<file path="config.mk">
export PLATFORM = asap7
export DESIGN_NAME = rf_wb_arbiter_flat
export DESIGN_NICKNAME = d
export VERILOG_FILES = /design/src/rtl/rf_wb_if.sv /design/src/rtl/rf_wb_arbiter.sv /design/src/flat_wrapper.sv
export SDC_FILE = /design/constraint.sdc
export NUM_CORES = 1
export LEC_CHECK = 0
export BUFFER_PORTS_ARGS = -buffer_cell BUFx2_ASAP7_75t_R
export CAP_MARGIN = 20
export CORE_MARGIN = 0.75
export CORE_UTILIZATION = 44
export CORNER = TC
export DETAILED_ROUTE_END_ITERATION = 16
export PLACE_DENSITY = 0.75
export SLEW_MARGIN = 0
export SYNTH_ARGS = -nofsm -noshare
export SYNTH_HDL_FRONTEND = slang
export SYNTH_SLANG_ARGS = --single-unit
</file>
<file path="constraint.sdc">
# times in ps, capacitances in fF
create_clock -name clk -period 280 [get_ports clk]
set_input_delay 56 -clock clk [delete_from_list [all_inputs] [get_ports clk]]
set_output_delay 56 -clock clk [all_outputs]
set_load 1 [all_outputs]
</file>
<file path="src/rtl/rf_wb_if.sv">
// rf_wb_if: writeback bus between two requesters and the register-file write port.
//   req0_* : requester 0 (ALU) valid/reg/data in, ready out
//   req1_* : requester 1 (load unit) valid/reg/data in, ready out
//   regwrite/wrreg/wrdata : registered register-file write port
//   pending : bit r set while a write to r is accepted but not yet issued
interface rf_wb_if #(
    parameter int XLEN = 32
);
    logic            req0_valid;
    logic [4:0]      req0_reg;
    logic [XLEN-1:0] req0_data;
    logic            req0_ready;
    logic            req1_valid;
    logic [4:0]      req1_reg;
    logic [XLEN-1:0] req1_data;
    logic            req1_ready;
    logic            regwrite;
    logic [4:0]      wrreg;
    logic [XLEN-1:0] wrdata;
    logic [31:0]     pending;

    modport master (
        output req0_valid, req0_reg, req0_data,
        output req1_valid, req1_reg, req1_data,
        input  req0_ready, req1_ready,
        input  regwrite, wrreg, wrdata, pending
    );

    modport slave (
        input  req0_valid, req0_reg, req0_data,
        input  req1_valid, req1_reg, req1_data,
        output req0_ready, req1_ready,
        output regwrite, wrreg, wrdata, pending
    );
endinterface

</file>
<file path="src/rtl/rf_wb_arbiter.sv">
// rf_wb_arbiter: round-robin arbiter merging two writeback requesters onto one register-file write port.
//   clk          : rising-edge clock
//   rst_n        : asynchronous active-low reset
//   bus          : rf_wb_if slave (requester handshakes, write port, pending mask)
//   conflict_cnt : saturating count of cycles with both requesters valid
module rf_wb_arbiter #(
    parameter int XLEN = 32,
    parameter int CW   = 8
) (
    input  logic          clk,
    input  logic          rst_n,
    rf_wb_if.slave        bus,
    output logic [CW-1:0] conflict_cnt
);
    logic            last_grant;
    logic            both;
    logic            grant0;
    logic            grant1;
    logic            xfer;
    logic            wr_en;
    logic [4:0]      take_reg;
    logic [XLEN-1:0] take_data;
    logic [31:0]     set_mask;
    logic [31:0]     clr_mask;
    logic            regwrite;
    logic [4:0]      wrreg;
    logic [XLEN-1:0] wrdata;
    logic [31:0]     pending;

    // last_grant=1 means port 1 won last, so port 0 wins the next conflict.
    // Readies are held low while reset is asserted.
    always_comb begin
        both      = bus.req0_valid & bus.req1_valid;
        grant0    = rst_n & bus.req0_valid & (~bus.req1_valid | last_grant);
        grant1    = rst_n & bus.req1_valid & (~bus.req0_valid | ~last_grant);
        xfer      = grant0 | grant1;
        take_reg  = grant1 ? bus.req1_reg : bus.req0_reg;
        take_data = grant1 ? bus.req1_data : bus.req0_data;
        // Writes to x0 complete the handshake but never reach the register file.
        wr_en     = xfer & (take_reg != 5'd0);
        set_mask  = wr_en ? (32'd1 << take_reg) : 32'd0;
        clr_mask  = regwrite ? (32'd1 << wrreg) : 32'd0;
    end

    always_ff @(posedge clk or negedge rst_n) begin
        if (!rst_n) begin
            last_grant   <= 1'b1;
            regwrite     <= 1'b0;
            wrreg        <= 5'd0;
            wrdata       <= '0;
            pending      <= 32'd0;
            conflict_cnt <= '0;
        end else begin
            if (xfer)
                last_grant <= grant1;
            regwrite <= wr_en;
            if (wr_en) begin
                wrreg  <= take_reg;
                wrdata <= take_data;
            end
            // Set after clear so a new write to the retiring register keeps its bit.
            pending <= ((pending & ~clr_mask) | set_mask) & ~32'd1;
            if (both && conflict_cnt != {CW{1'b1}})
                conflict_cnt <= conflict_cnt + 1'b1;
        end
    end

    assign bus.req0_ready = grant0;
    assign bus.req1_ready = grant1;
    assign bus.regwrite   = regwrite;
    assign bus.wrreg      = wrreg;
    assign bus.wrdata     = wrdata;
    assign bus.pending    = pending;
endmodule
</file>
<file path="src/flat_wrapper.sv">
// flat-port wrapper written by rule: the top's interface ports become plain ports
module rf_wb_arbiter_flat 
#(
    parameter int XLEN = 32,
    parameter int CW   = 8
)
  (clk, rst_n, conflict_cnt, bus_req0_valid, bus_req0_reg, bus_req0_data, bus_req1_valid, bus_req1_reg, bus_req1_data, bus_req0_ready, bus_req1_ready, bus_regwrite, bus_wrreg, bus_wrdata, bus_pending);
  rf_wb_if #(.XLEN(XLEN)) bus_i ();
  input  logic clk;
  input  logic rst_n;
  output logic [CW-1:0] conflict_cnt;
  input wire logic [$bits(bus_i.req0_valid)-1:0] bus_req0_valid;
  input wire logic [$bits(bus_i.req0_reg)-1:0] bus_req0_reg;
  input wire logic [$bits(bus_i.req0_data)-1:0] bus_req0_data;
  input wire logic [$bits(bus_i.req1_valid)-1:0] bus_req1_valid;
  input wire logic [$bits(bus_i.req1_reg)-1:0] bus_req1_reg;
  input wire logic [$bits(bus_i.req1_data)-1:0] bus_req1_data;
  output wire logic [$bits(bus_i.req0_ready)-1:0] bus_req0_ready;
  output wire logic [$bits(bus_i.req1_ready)-1:0] bus_req1_ready;
  output wire logic [$bits(bus_i.regwrite)-1:0] bus_regwrite;
  output wire logic [$bits(bus_i.wrreg)-1:0] bus_wrreg;
  output wire logic [$bits(bus_i.wrdata)-1:0] bus_wrdata;
  output wire logic [$bits(bus_i.pending)-1:0] bus_pending;
  assign bus_i.req0_valid = bus_req0_valid;
  assign bus_i.req0_reg = bus_req0_reg;
  assign bus_i.req0_data = bus_req0_data;
  assign bus_i.req1_valid = bus_req1_valid;
  assign bus_i.req1_reg = bus_req1_reg;
  assign bus_i.req1_data = bus_req1_data;
  assign bus_req0_ready = bus_i.req0_ready;
  assign bus_req1_ready = bus_i.req1_ready;
  assign bus_regwrite = bus_i.regwrite;
  assign bus_wrreg = bus_i.wrreg;
  assign bus_wrdata = bus_i.wrdata;
  assign bus_pending = bus_i.pending;
  rf_wb_arbiter #(.XLEN(XLEN), .CW(CW)) u_core (.clk(clk), .rst_n(rst_n), .bus(bus_i), .conflict_cnt(conflict_cnt));
endmodule
</file>
==> summary.md, run 1 <==
| Metric | Value |
|---|---|
| # DRC | `0` |
| Flop2flop setup slack | `-4 ps` |
| CP Max Fanout | `13` |
| Leakage | `0.0642 uW` |
| Post-route M2 wirelength | `565 um` |
| FF-to-FF path depth | `6` |
| Reg2reg start | `u_core.last_grant$_DFFE_PN1P_` |
| TritonCTS clock tree | `done` |
| Die footprint | `200 um2` |
| CP arrival | `328 ps` |
| CTS buffer count | `9` |
| Global-route wire length before repair | `2570 um` |
| Area of the core | `157 um2` |
| Unrepaired setup endpoints after global routing | `yes` |
| Pwr Total | `1260 uW` |
| Dpl hpwl | `1290 um` |
| Vias in the first global route | `5412` |
| Routed vias/inst | `6.86` |
| Largest net degree at the start of global routing | `47` |
| Setup ws final | `-4.45 ps` |
| # port buffers | `156` |
| Synth area leader | `DFFASRHQNx1` |
| Distinct cell type count after synthesis | `31` |
| # setup viols final | `9` |
| Violated checks | `negative setup slack` |
| CP Launch Type | `flip-flop` |
| Routability cong. | `0.613` |
| Routed length on M4 | `186 um` |
| Post-CTS Hold Buffers | `0` |
| Yosys reg bits | `78` |
| Die Y | `14.1 um` |
| Die W | `14.1 um` |
| Max VDD drop | `3470 uV` |
| First-pass DRT Iterations | `4` |
| Synth Instances | `483` |
| Per-cell routed wire length | `2.01 um` |
| Worst Max-Slew Pin Slew | `121 ps` |
| Yosys top cell area share | `42.0%` |
| Starting Density | `44.8%` |
| Fin. Hold Viols | `0` |
| Highest clock rate | `3520 MHz` |
| ANT nets after route | `0` |
| Post-Syn Area per Cell | `0.146 um2` |
| Post-synthesis async set-or-reset flop share | `100%` |
| Total wire length | `1670 um` |
| Clk buf depth | `2` |
| CP required | `324 ps` |
| M3 WL | `813 um` |
| Global Route Usage Sum | `10.1%` |
| Initial DRC Count | `181` |
| Critical R2R Capture | `u_core.bus.pending[2]$_DFF_PN0_` |
| Clock root buffer | `BUFx4` |
| Multi-input gate area | `34.0 um2` |
| Main area contributors after synthesis | `DFFASRHQNx1 42%, AO211x2 11%, AO21x1 8.3%` |
| Filler cells | `824` |
| Status | `finished, violations left` |
| Power Density | `13900 nW/um2` |
| Commonest non-fill, non-tap cell in the layout | `BUFx2` |
| Sequential area share after synthesis | `42.0%` |
| Clock-pin slew on the worst setup and hold paths | `25 ps` |
| Hold Crit Class | `in -> async` |
| Number of max-cap violations | `0` |
| Min Tclk post-route | `284 ps` |
| H-tree Lvls | `3` |
| Clock sinks | `78` |
| Gr ovfl total | `0` |
| Area post-placement | `88.1 um2` |
| Rel. slew slack | `62.1%` |
| Most used flip-flop cell after synthesis | `DFFASRHQNx1` |
| Fin. max-slew vios | `0` |
| Diode count | `0` |
| Crit Path Class | `reg -> reg` |
| Most frequent cells in the layout | `154 x BUFx2, 83 x INVx1, 78 x DFFASRHQNx1, 78 x TIEHIx1, 65 x AO21x1` |
| Clock Skews | `5.17 ps` |
| Worst skew pair latency | `65 ps` |
| Register area | `29.6 um2` |
| Share of layout cells above drive strength 1 | `47.8%` |
| I/O Pins | `158` |
| Post-route design area | `91.3 um2` |
| TNS Setup | `-21.7 ps` |
| Nets@finish | `811` |
| Fin crit share | `102%` |
| Area grow syn2layout | `29.8%` |
| Crit. End Element | `flip-flop` |
| Via Count | `5692` |
| Synthesized area | `70.3 um2` |
| Row count | `46` |
| Ys Warns | `1` |
==> area by class of cell <==
| type | instances | area share, % |
|---|---|---|
| Inverter | 85 | 4.10 |
| Sequential cell | 78 | 32.4 |
| Multi-Input combinational cell | 281 | 37.3 |
| Clock inverter | 4 | 0.383 |
| Clock buffer | 12 | 1.50 |
| Timing Repair Buffer | 199 | 17.6 |
| Tap cell | 92 | 2.94 |
| Tie cell | 79 | 3.78 |
==> worst max-delay path, cell delays in order (launching register included) <==
cell,delay (ps)
DFFASRHQNx1,77
BUFx6f,29
BUFx6f,21
OA211x2,34
AO21x2,33
OR4x1,51
OAI21x1,18
==> power breakdown <==
group	internal, uW	leakage (uW)	switching (uW)
logic	280	0.0476	259
clock network	95.1	0.00210	117
registers	452	0.0145	61.7
==> layer usage <==
layer / share of wire (%) / global-route usage (%)
M2: 34 / 22.3
M3: 49 / 20.7
M4: 11 / 2.93
M5: 6.0 / 3.55
M6: 0 / 0.0330
M7: 0.24 / 0.203
==> repair_timing <==
| action | in CTS | in global routing |
|---|---|---|
| pin swaps | 4 | 13 |
| setup buffers | 4 | 1 |
| gates cloned | 0 | 2 |
| resized for setup | 6 | 16 |
| setup endpoints to repair | 2 | 61 |
==> through the flow <==
stage | hold WS (ps) | std cells | utilization (%) | worst slack (ps)
after detailed placement | 65.3 | 807 | 56.1 | -13.4
final | 5.16 | 830 | 58.2 | -4.45
after global routing | 3.27 | 830 | 58.2 | -12.2
after global placement | 63.4 | 807 | 56.1 | -6.90
after floorplan | 29.3 | 560 | - | -2.56
after CTS | 11.2 | 827 | 57.6 | -4.22
==> worst max-delay path by stage <==
| stage | slack, ps | start | end |
|---|---|---|---|
| 2_1_floorplan | -3 | rst_n | u_core.bus.pending[2]$_DFF_PN0_ |
| 3_3_place_gp | -7 | rst_n | u_core.bus.wrdata[15]$_DFFE_PN0P_ |
| 3_5_place_dp | -13 | bus_req1_valid | u_core.bus.pending[2]$_DFF_PN0_ |
| 4_1_cts | -4 | u_core.last_grant$_DFFE_PN1P_ | bus_req0_ready |
| 5_1_grt | -12 | u_core.last_grant$_DFFE_PN1P_ | bus_req0_ready |
| 6_report | -4 | u_core.last_grant$_DFFE_PN1P_ | u_core.bus.pending[2]$_DFF_PN0_ |
==> sequential cells by signal (all words and copies together), names as in the netlist <==
name and cells:
u_core.bus.wrreg 5, u_core.bus.regwrite 1, u_core.last_grant 1, u_core.bus.pending 31, u_core.conflict_cnt 8, u_core.bus.wrdata 32
==> cell usage after synthesis, types with 5 or more instances <==
master / number
OA21x2: 39
AO21x1: 67
NAND2x1: 7
BUFx6f: 6
DFFASRHQNx1: 78
AOI21x1: 5
BUFx2: 24
BUFx3: 6
OA211x2: 41
OR3x1: 11
OAI21x1: 36
AND3x1: 14
INVx1: 84
AO211x2: 34
NOR2x1: 5
==> cell families after synthesis <==
kind of cell,Yosys count,share of synthesized area [%]
AOI/OAI and AO/OA,230,40.2
buffers and inverters,122,10.2
DFF,78,42.0
and+or+nand+nor,48,6.80
xor gates and xnor gates,3,0.684
other,2,0.124
Power figures use the tool's default switching activity.
==> inputs of run 2 (changes only) <==
Settings changed: GPL_TIMING_DRIVEN set to 0, MAX_ROUTING_LAYER set to M5.
==> summary.md, run 2 (synthesis results as in run 1) <==
| Metric | Value |
|---|---|
| Area of the core | `157 um2 (unchanged)` |
| Worst path slowest cell | `DFFASRHQNx1 (unchanged)` |
| Rel. slew slack | `47.8% (was 62.1%)` |
| Via Count | `5841 (was 5692)` |
| I/O Pins | `158 (unchanged)` |
| Share of layout cells above drive strength 1 | `48.1% (was 47.8%)` |
| Highest clock rate | `3630 MHz (was 3520 MHz)` |
| Biggest register | `u_core.bus.wrdata (unchanged)` |
| H-tree Lvls | `3 (unchanged)` |
| Hold Crit Class | `in -> async (unchanged)` |
| Die W | `14.1 um (unchanged)` |
| M4 global-route usage | `3.90% (was 2.93%)` |
| TNS Setup | `0 ps (was -21.7 ps)` |
| Nets@finish | `824 (was 811)` |
| Cell mode on critical path | `BUFx6f (unchanged)` |
| CP required | `328 ps (was 324 ps)` |
| Routability cong. | `0.689 (was 0.613)` |
| Area post-placement | `88.3 um2 (was 88.1 um2)` |
| Sw frac | `34.3% (was 34.6%)` |
| Diode count | `0 (unchanged)` |
| Crit. End Element | `flip-flop (unchanged)` |
| CP startpoint | `u_core.last_grant$_DFFE_PN1P_ (unchanged)` |
| Setup ws final | `4.22 ps (was -4.45 ps)` |
| Post-route design area | `92.9 um2 (was 91.3 um2)` |
| Crit-path cells | `BUFx6f > OAI21x1 > BUFx3 > AO21x2 > BUFx6f > BUFx6f > AO211x2 > OA21x2 (was BUFx6f > BUFx6f > OA211x2 > AO21x2 > OR4x1 > OAI21x1)` |
| # placed instances | `807 (unchanged)` |
| Clk buf depth | `2 (unchanged)` |
| Min Tclk post-route | `276 ps (was 284 ps)` |
| Most frequent cells in the layout | `171 x BUFx2, 83 x INVx1, 78 x DFFASRHQNx1, 78 x TIEHIx1, 66 x AO21x1 (was 154 x BUFx2, 83 x INVx1, 78 x DFFASRHQNx1, 78 x TIEHIx1, 65 x AO21x1)` |
| Power Internal | `836 uW (was 827 uW)` |
| Clock Skews | `4.46 ps (was 5.17 ps)` |
| Vias in the first global route | `5621 (was 5412)` |
| Clock root buffer | `BUFx4 (unchanged)` |
| Area grow syn2layout | `32.1% (was 29.8%)` |
| Max FFs per register | `32 (unchanged)` |
| TritonCTS clock tree | `done (unchanged)` |
| # port buffers | `154 (was 156)` |
| ANT nets after route | `0 (unchanged)` |
| CP Max Fanout | `10 (was 13)` |
| Die Y | `14.1 um (unchanged)` |
| CTS buffer count | `9 (unchanged)` |
| Die footprint | `200 um2 (unchanged)` |
| Largest net degree at the start of global routing | `46 (was 47)` |
| Worst Max-Slew Pin Slew | `167 ps (was 121 ps)` |
| Finished Layout Cells | `842 (was 830)` |
| Status | `complete, no violations (was finished, violations left)` |
| Leakage | `0.0670 uW (was 0.0642 uW)` |
| Total wire length | `1780 um (was 1670 um)` |
| # DRC | `0 (unchanged)` |
| Reg2reg start | `u_core.last_grant$_DFFE_PN1P_ (unchanged)` |
| # setup viols final | `0 (was 9)` |
| Clock sinks | `78 (unchanged)` |
| Number of max-cap violations | `0 (unchanged)` |
| Clk pwr share | `17.1% (was 16.8%)` |
| Routed vias/inst | `6.94 (was 6.86)` |
| M2 global-route usage | `24.0% (was 22.3%)` |
| Pwr Total | `1270 uW (was 1260 uW)` |
| Global-route wire length before repair | `2780 um (was 2570 um)` |
| Gr ovfl total | `0 (unchanged)` |
| Reg power frac | `40.5% (was 40.6%)` |
| Starting Density | `44.8% (unchanged)` |
| Unrepaired setup endpoints after global routing | `yes (unchanged)` |
| Busiest grt layer | `M2 (unchanged)` |
| Initial DRC Count | `129 (was 181)` |
| Fin crit share | `98.5% (was 102%)` |
| Row count | `46 (unchanged)` |
| First-pass DRT Iterations | `4 (unchanged)` |
| Comb pwr share | `42.3% (was 42.6%)` |
| Crit Path Class | `reg -> reg (unchanged)` |
| Clock-pin slew on the worst setup and hold paths | `23 ps (was 25 ps)` |
| Fin. max-slew vios | `0 (unchanged)` |
| Commonest non-fill, non-tap cell in the layout | `BUFx2 (unchanged)` |
| CP Launch Type | `flip-flop (unchanged)` |
| CP arrival | `324 ps (was 328 ps)` |
| Per-cell routed wire length | `2.11 um (was 2.01 um)` |
| Switching power | `437 uW (was 438 uW)` |
| Place WS | `-112 ps (was -13.4 ps)` |
| M3 usage | `21.4% (was 20.7%)` |
| CP peak stage delay | `62 ps (was 77 ps)` |
| Worst skew pair latency | `65 ps (about the same)` |
| Fin. Hold Viols | `0 (unchanged)` |
| Dpl hpwl | `1350 um (was 1290 um)` |
| Power Density | `13700 nW/um2 (was 13900 nW/um2)` |
| Max VDD drop | `3850 uV (was 3470 uV)` |
| Global Route Usage Sum | `14.4% (was 10.1%)` |
| Regs by FF count | `u_core.bus.wrdata x32, u_core.bus.pending x31, u_core.conflict_cnt x8 (unchanged)` |
-- run 2: cell types whose count changed in the layout (fill, tap and decap cells not counted), sizes merged --
cell  change
INV       -2
BUF      +14
-- run 2: final timing paths --
kind                                                endpoint  slack [ps]  cells after the start
max in group asynchronous      u_core.last_grant$_DFFE_PN1P_         161                      2
hold reg to reg              u_core.bus.wrreg[4]$_DFFE_PN0P_          64                      1
setup reg to reg            u_core.bus.wrdata[8]$_DFFE_PN0P_           4                      8
hold / removal             u_core.bus.wrdata[24]$_DFFE_PN0P_           5                      2
setup / recovery            u_core.bus.wrdata[8]$_DFFE_PN0P_           4                      8
min in group clk               u_core.last_grant$_DFFE_PN1P_          14                      3
-- run 2: power by group through the flow --
stage | Sequential [uW] | Combinational (uW) | Clock [uW]
floorplan | 515 | 346 | 0
global placement | 523 | 512 | 0
detailed placement | 526 | 522 | 0
CTS | 516 | 536 | 219
global route | 524 | 567 | 230
finish | 516 | 539 | 218
-- run 2: area by class of cell --
class / instances / area, um2
Multi-Input combinational cell: 281 / 33.7
Timing Repair Buffer: 175 / 13.6
Tie cell: 79 / 3.46
Clock inverter: 2 / 0.175
Sequential cell: 78 / 29.6
Tap cell: 92 / 2.68
Inverter: 85 / 3.75
Clock buffer: 13 / 1.55
Fill cell: 826 / 64.0
Buffer: 37 / 4.40
-- run 2: per-layer routing --
| metal | share of wire (%) | routed length (um) | up-vias |
|---|---|---|---|
| M7 | 0 | 0 | - |
| M6 | 0 | 0 | 0 |
| M5 | 7.7 | 137 | 0 |
| M4 | 11 | 198 | 133 |
| M3 | 47 | 836 | 428 |
| M2 | 34 | 603 | 3160 |
| M1 | - | - | 2120 |
-- run 2: timing repair --
| item | CTS | global route |
|---|---|---|
| pin swaps | 4 | 5 |
| endpoints found under the hold margin | 33 | 0 |
| setup buffers | 11 | 7 |
| gates resized for setup | 25 | 11 |
| hold buffers | 1 | 0 |
| cloned | 0 | 1 |
| endpoints found under the setup margin | 71 | 53 |
-- run 2: stage by stage --
step / util [%] / hold slack, ps
after floorplan: - / 29.3
after global placement: 56.0 / 63.1
after detailed placement: 56.3 / 64.4
after CTS: 58.5 / 5.18
after global routing: 59.2 / 4.94
final: 59.2 / 4.74
-- run 2: critical path, delay by kind of cell, from the launching register on --
kind            cells  cell delay (ps)
compound gates      4               99
buf+inv             4               95
flops               1               62
==> inputs of run 3 (changes only) <==
==> constraint.sdc (replaced) <==
# times in ps, capacitances in fF
create_clock -name clk -period 280 [get_ports clk]
set_input_delay 14 -clock clk [delete_from_list [all_inputs] [get_ports clk]]
set_output_delay 14 -clock clk [all_outputs]
set_load 1 [all_outputs]
==> summary.md, run 3 (synthesis results as in run 1) <==
| Metric | Value |
|---|---|
| Status | `complete, no violations (unchanged)` |
| Pwr Total | `1270 uW (about the same)` |
| Die W | `14.1 um (unchanged)` |
| TritonCTS clock tree | `done (unchanged)` |
| Rel. slew slack | `68.5% (was 47.8%)` |
| Crit Path Class | `reg -> reg (unchanged)` |
| Total wire length | `1740 um (was 1780 um)` |
| ANT nets after route | `0 (unchanged)` |
| Multi-input gate area | `33.6 um2 (was 33.7 um2)` |
| Crit-path cells | `BUFx6f > BUFx3 > OA211x2 > AO21x2 > OR4x1 > OAI21x1 (was BUFx6f > OAI21x1 > BUFx3 > AO21x2 > BUFx6f > BUFx6f > AO211x2 > OA21x2)` |
| Filler cells | `820 (was 826)` |
| Initial DRC Count | `68 (was 129)` |
| Die Y | `14.1 um (unchanged)` |
| Area of the core | `157 um2 (unchanged)` |
| Global Route Usage Sum | `13.9% (was 14.4%)` |
| Via Count | `5865 (was 5841)` |
| Share of layout cells above drive strength 1 | `50.5% (was 48.1%)` |
| Nets@finish | `862 (was 824)` |
| Crit. End Element | `flip-flop (unchanged)` |
| CP Max Fanout | `10 (unchanged)` |
| Worst path slowest cell | `DFFASRHQNx1 (unchanged)` |
| Regs by FF count | `u_core.bus.wrdata x32, u_core.bus.pending x31, u_core.conflict_cnt x8 (unchanged)` |
| Worst skew pair latency | `65 ps (about the same)` |
| CP arrival | `322 ps (was 324 ps)` |
| CP required | `327 ps (was 328 ps)` |
| CP peak stage delay | `63 ps (was 62 ps)` |
| Min Tclk post-route | `275 ps (was 276 ps)` |
| # DRC | `0 (unchanged)` |
| Max FFs per register | `32 (unchanged)` |
| # setup viols final | `0 (unchanged)` |
| Gr ovfl total | `0 (unchanged)` |
| Area grow syn2layout | `35.6% (was 32.1%)` |
| Hold Crit Class | `in -> reg (was in -> async)` |
| Commonest non-fill, non-tap cell in the layout | `BUFx2 (unchanged)` |
| CTS buffer count | `9 (unchanged)` |
| Finished Layout Cells | `880 (was 842)` |
| Power Density | `13300 nW/um2 (was 13700 nW/um2)` |
| Clock root buffer | `BUFx4 (unchanged)` |
| Clock Skews | `4.08 ps (was 4.46 ps)` |
| Clock-pin slew on the worst setup and hold paths | `25 ps (was 23 ps)` |
| Vias in the first global route | `5513 (was 5621)` |
| Dpl hpwl | `1320 um (was 1350 um)` |
| Clock sinks | `78 (unchanged)` |
| Leakage | `0.0690 uW (was 0.0670 uW)` |
| Worst Max-Slew Pin Slew | `101 ps (was 167 ps)` |
| Fin. Hold Viols | `0 (unchanged)` |
| Highest clock rate | `3640 MHz (was 3630 MHz)` |
| Die footprint | `200 um2 (unchanged)` |
| Per-cell routed wire length | `1.97 um (was 2.11 um)` |
| First-pass DRT Iterations | `3 (was 4)` |
| I/O Pins | `158 (unchanged)` |
| Starting Density | `44.8% (unchanged)` |
| Routed vias/inst | `6.66 (was 6.94)` |
| Number of max-cap violations | `0 (unchanged)` |
| Diode count | `0 (unchanged)` |
| H-tree Lvls | `3 (unchanged)` |
| Unrepaired setup endpoints after global routing | `yes (unchanged)` |
| # port buffers | `154 (unchanged)` |
| Largest net degree at the start of global routing | `31 (was 46)` |
| CP Launch Type | `flip-flop (unchanged)` |
| Most frequent cells in the layout | `211 x BUFx2, 84 x INVx1, 78 x DFFASRHQNx1, 78 x TIEHIx1, 66 x AO21x1 (was 171 x BUFx2, 83 x INVx1, 78 x DFFASRHQNx1, 78 x TIEHIx1, 66 x AO21x1)` |
| CP top delay family | `compound AO/OA/AOI/OAI gates (unchanged)` |
| Fin crit share | `98.2% (was 98.5%)` |
| Buf/Inv on CP | `2 (was 4)` |
| Register area | `29.6 um2 (unchanged)` |
| Routability cong. | `0.626 (was 0.689)` |
| Global-route wire length before repair | `2640 um (was 2780 um)` |
| Biggest register | `u_core.bus.wrdata (unchanged)` |
| Fin. max-slew vios | `0 (unchanged)` |
| # placed instances | `808 (was 807)` |
| Max VDD drop | `3440 uV (was 3850 uV)` |
| Row count | `46 (unchanged)` |
| Clk buf depth | `2 (unchanged)` |
-- run 3: layout make-up --
class                   count  share of cell area, %
well taps                  92                   2.81
clock buffers              11                   1.25
multi-input cells         281                   35.3
inverters                  85                   3.91
repair buffers            213                   17.3
tie cells                  79                   3.62
flip-flops and latches     78                   31.0
clock inverters             4                  0.397
plain buffers              37                   4.43
-- run 3: power breakdown --
part	switching [uW]	internal [uW]	leakage, uW
logic	256	287	0.0526
clock network	122	83.9	0.00191
registers	64.8	452	0.0145
-- run 3: worst register-to-register path, delay by kind of cell, from the launching register on --
family | cells | stage delay, ps
buf+inv | 2 | 52
simple gates | 1 | 52
compound gates | 3 | 89
flops | 1 | 63
-- run 3: worst paths after layout --
check	end	slack [ps]	start	depth (start not counted)
min in group asynchronous	u_core.bus.pending[10]$_DFF_PN0_	15	rst_n	5
max in group asynchronous	u_core.last_grant$_DFFE_PN1P_	197	rst_n	6
worst min-delay path	u_core.bus.wrdata[22]$_DFFE_PN0P_	2	bus_req0_data[22]	4
worst max register to register	u_core.bus.pending[3]$_DFF_PN0_	5	u_core.last_grant$_DFFE_PN1P_	6
worst max-delay path	u_core.bus.pending[3]$_DFF_PN0_	5	u_core.last_grant$_DFFE_PN1P_	6
worst min register to register	u_core.bus.wrreg[4]$_DFFE_PN0P_	64	u_core.bus.wrreg[4]$_DFFE_PN0P_	1
-- run 3: per-stage QoR --
step	instance area, um2	hold slack (ps)	setup TNS, ps	util, %	setup WS [ps]
finish	95.4	2.06	0	60.8	4.98
CTS	93.1	0.0102	-17.8	59.3	-3.01
detailed placement	88.3	23.8	-4291	56.3	-78.4
global route	95.4	0.0126	-21.6	60.8	-2.56
global placement	87.6	46.4	-11649	55.8	-186
floorplan	73.7	-12.7	0	-	3.94
-- run 3: repair_timing --
action                                  4_1_cts  5_1_grt
resized for setup                            19        9
setup buffers                                 4       13
endpoints found under the hold margin        56        9
pin swaps                                     2        7
hold buffers                                 29        9
endpoints found under the setup margin       50       59
cloned                                        1        1
-- run 3: metal layers --
metal	wire length [um]	global-route usage (%)
M5	106	4.52
M3	834	21.5
M4	179	2.27
M6	0	-
M7	0	-
M2	617	23.8
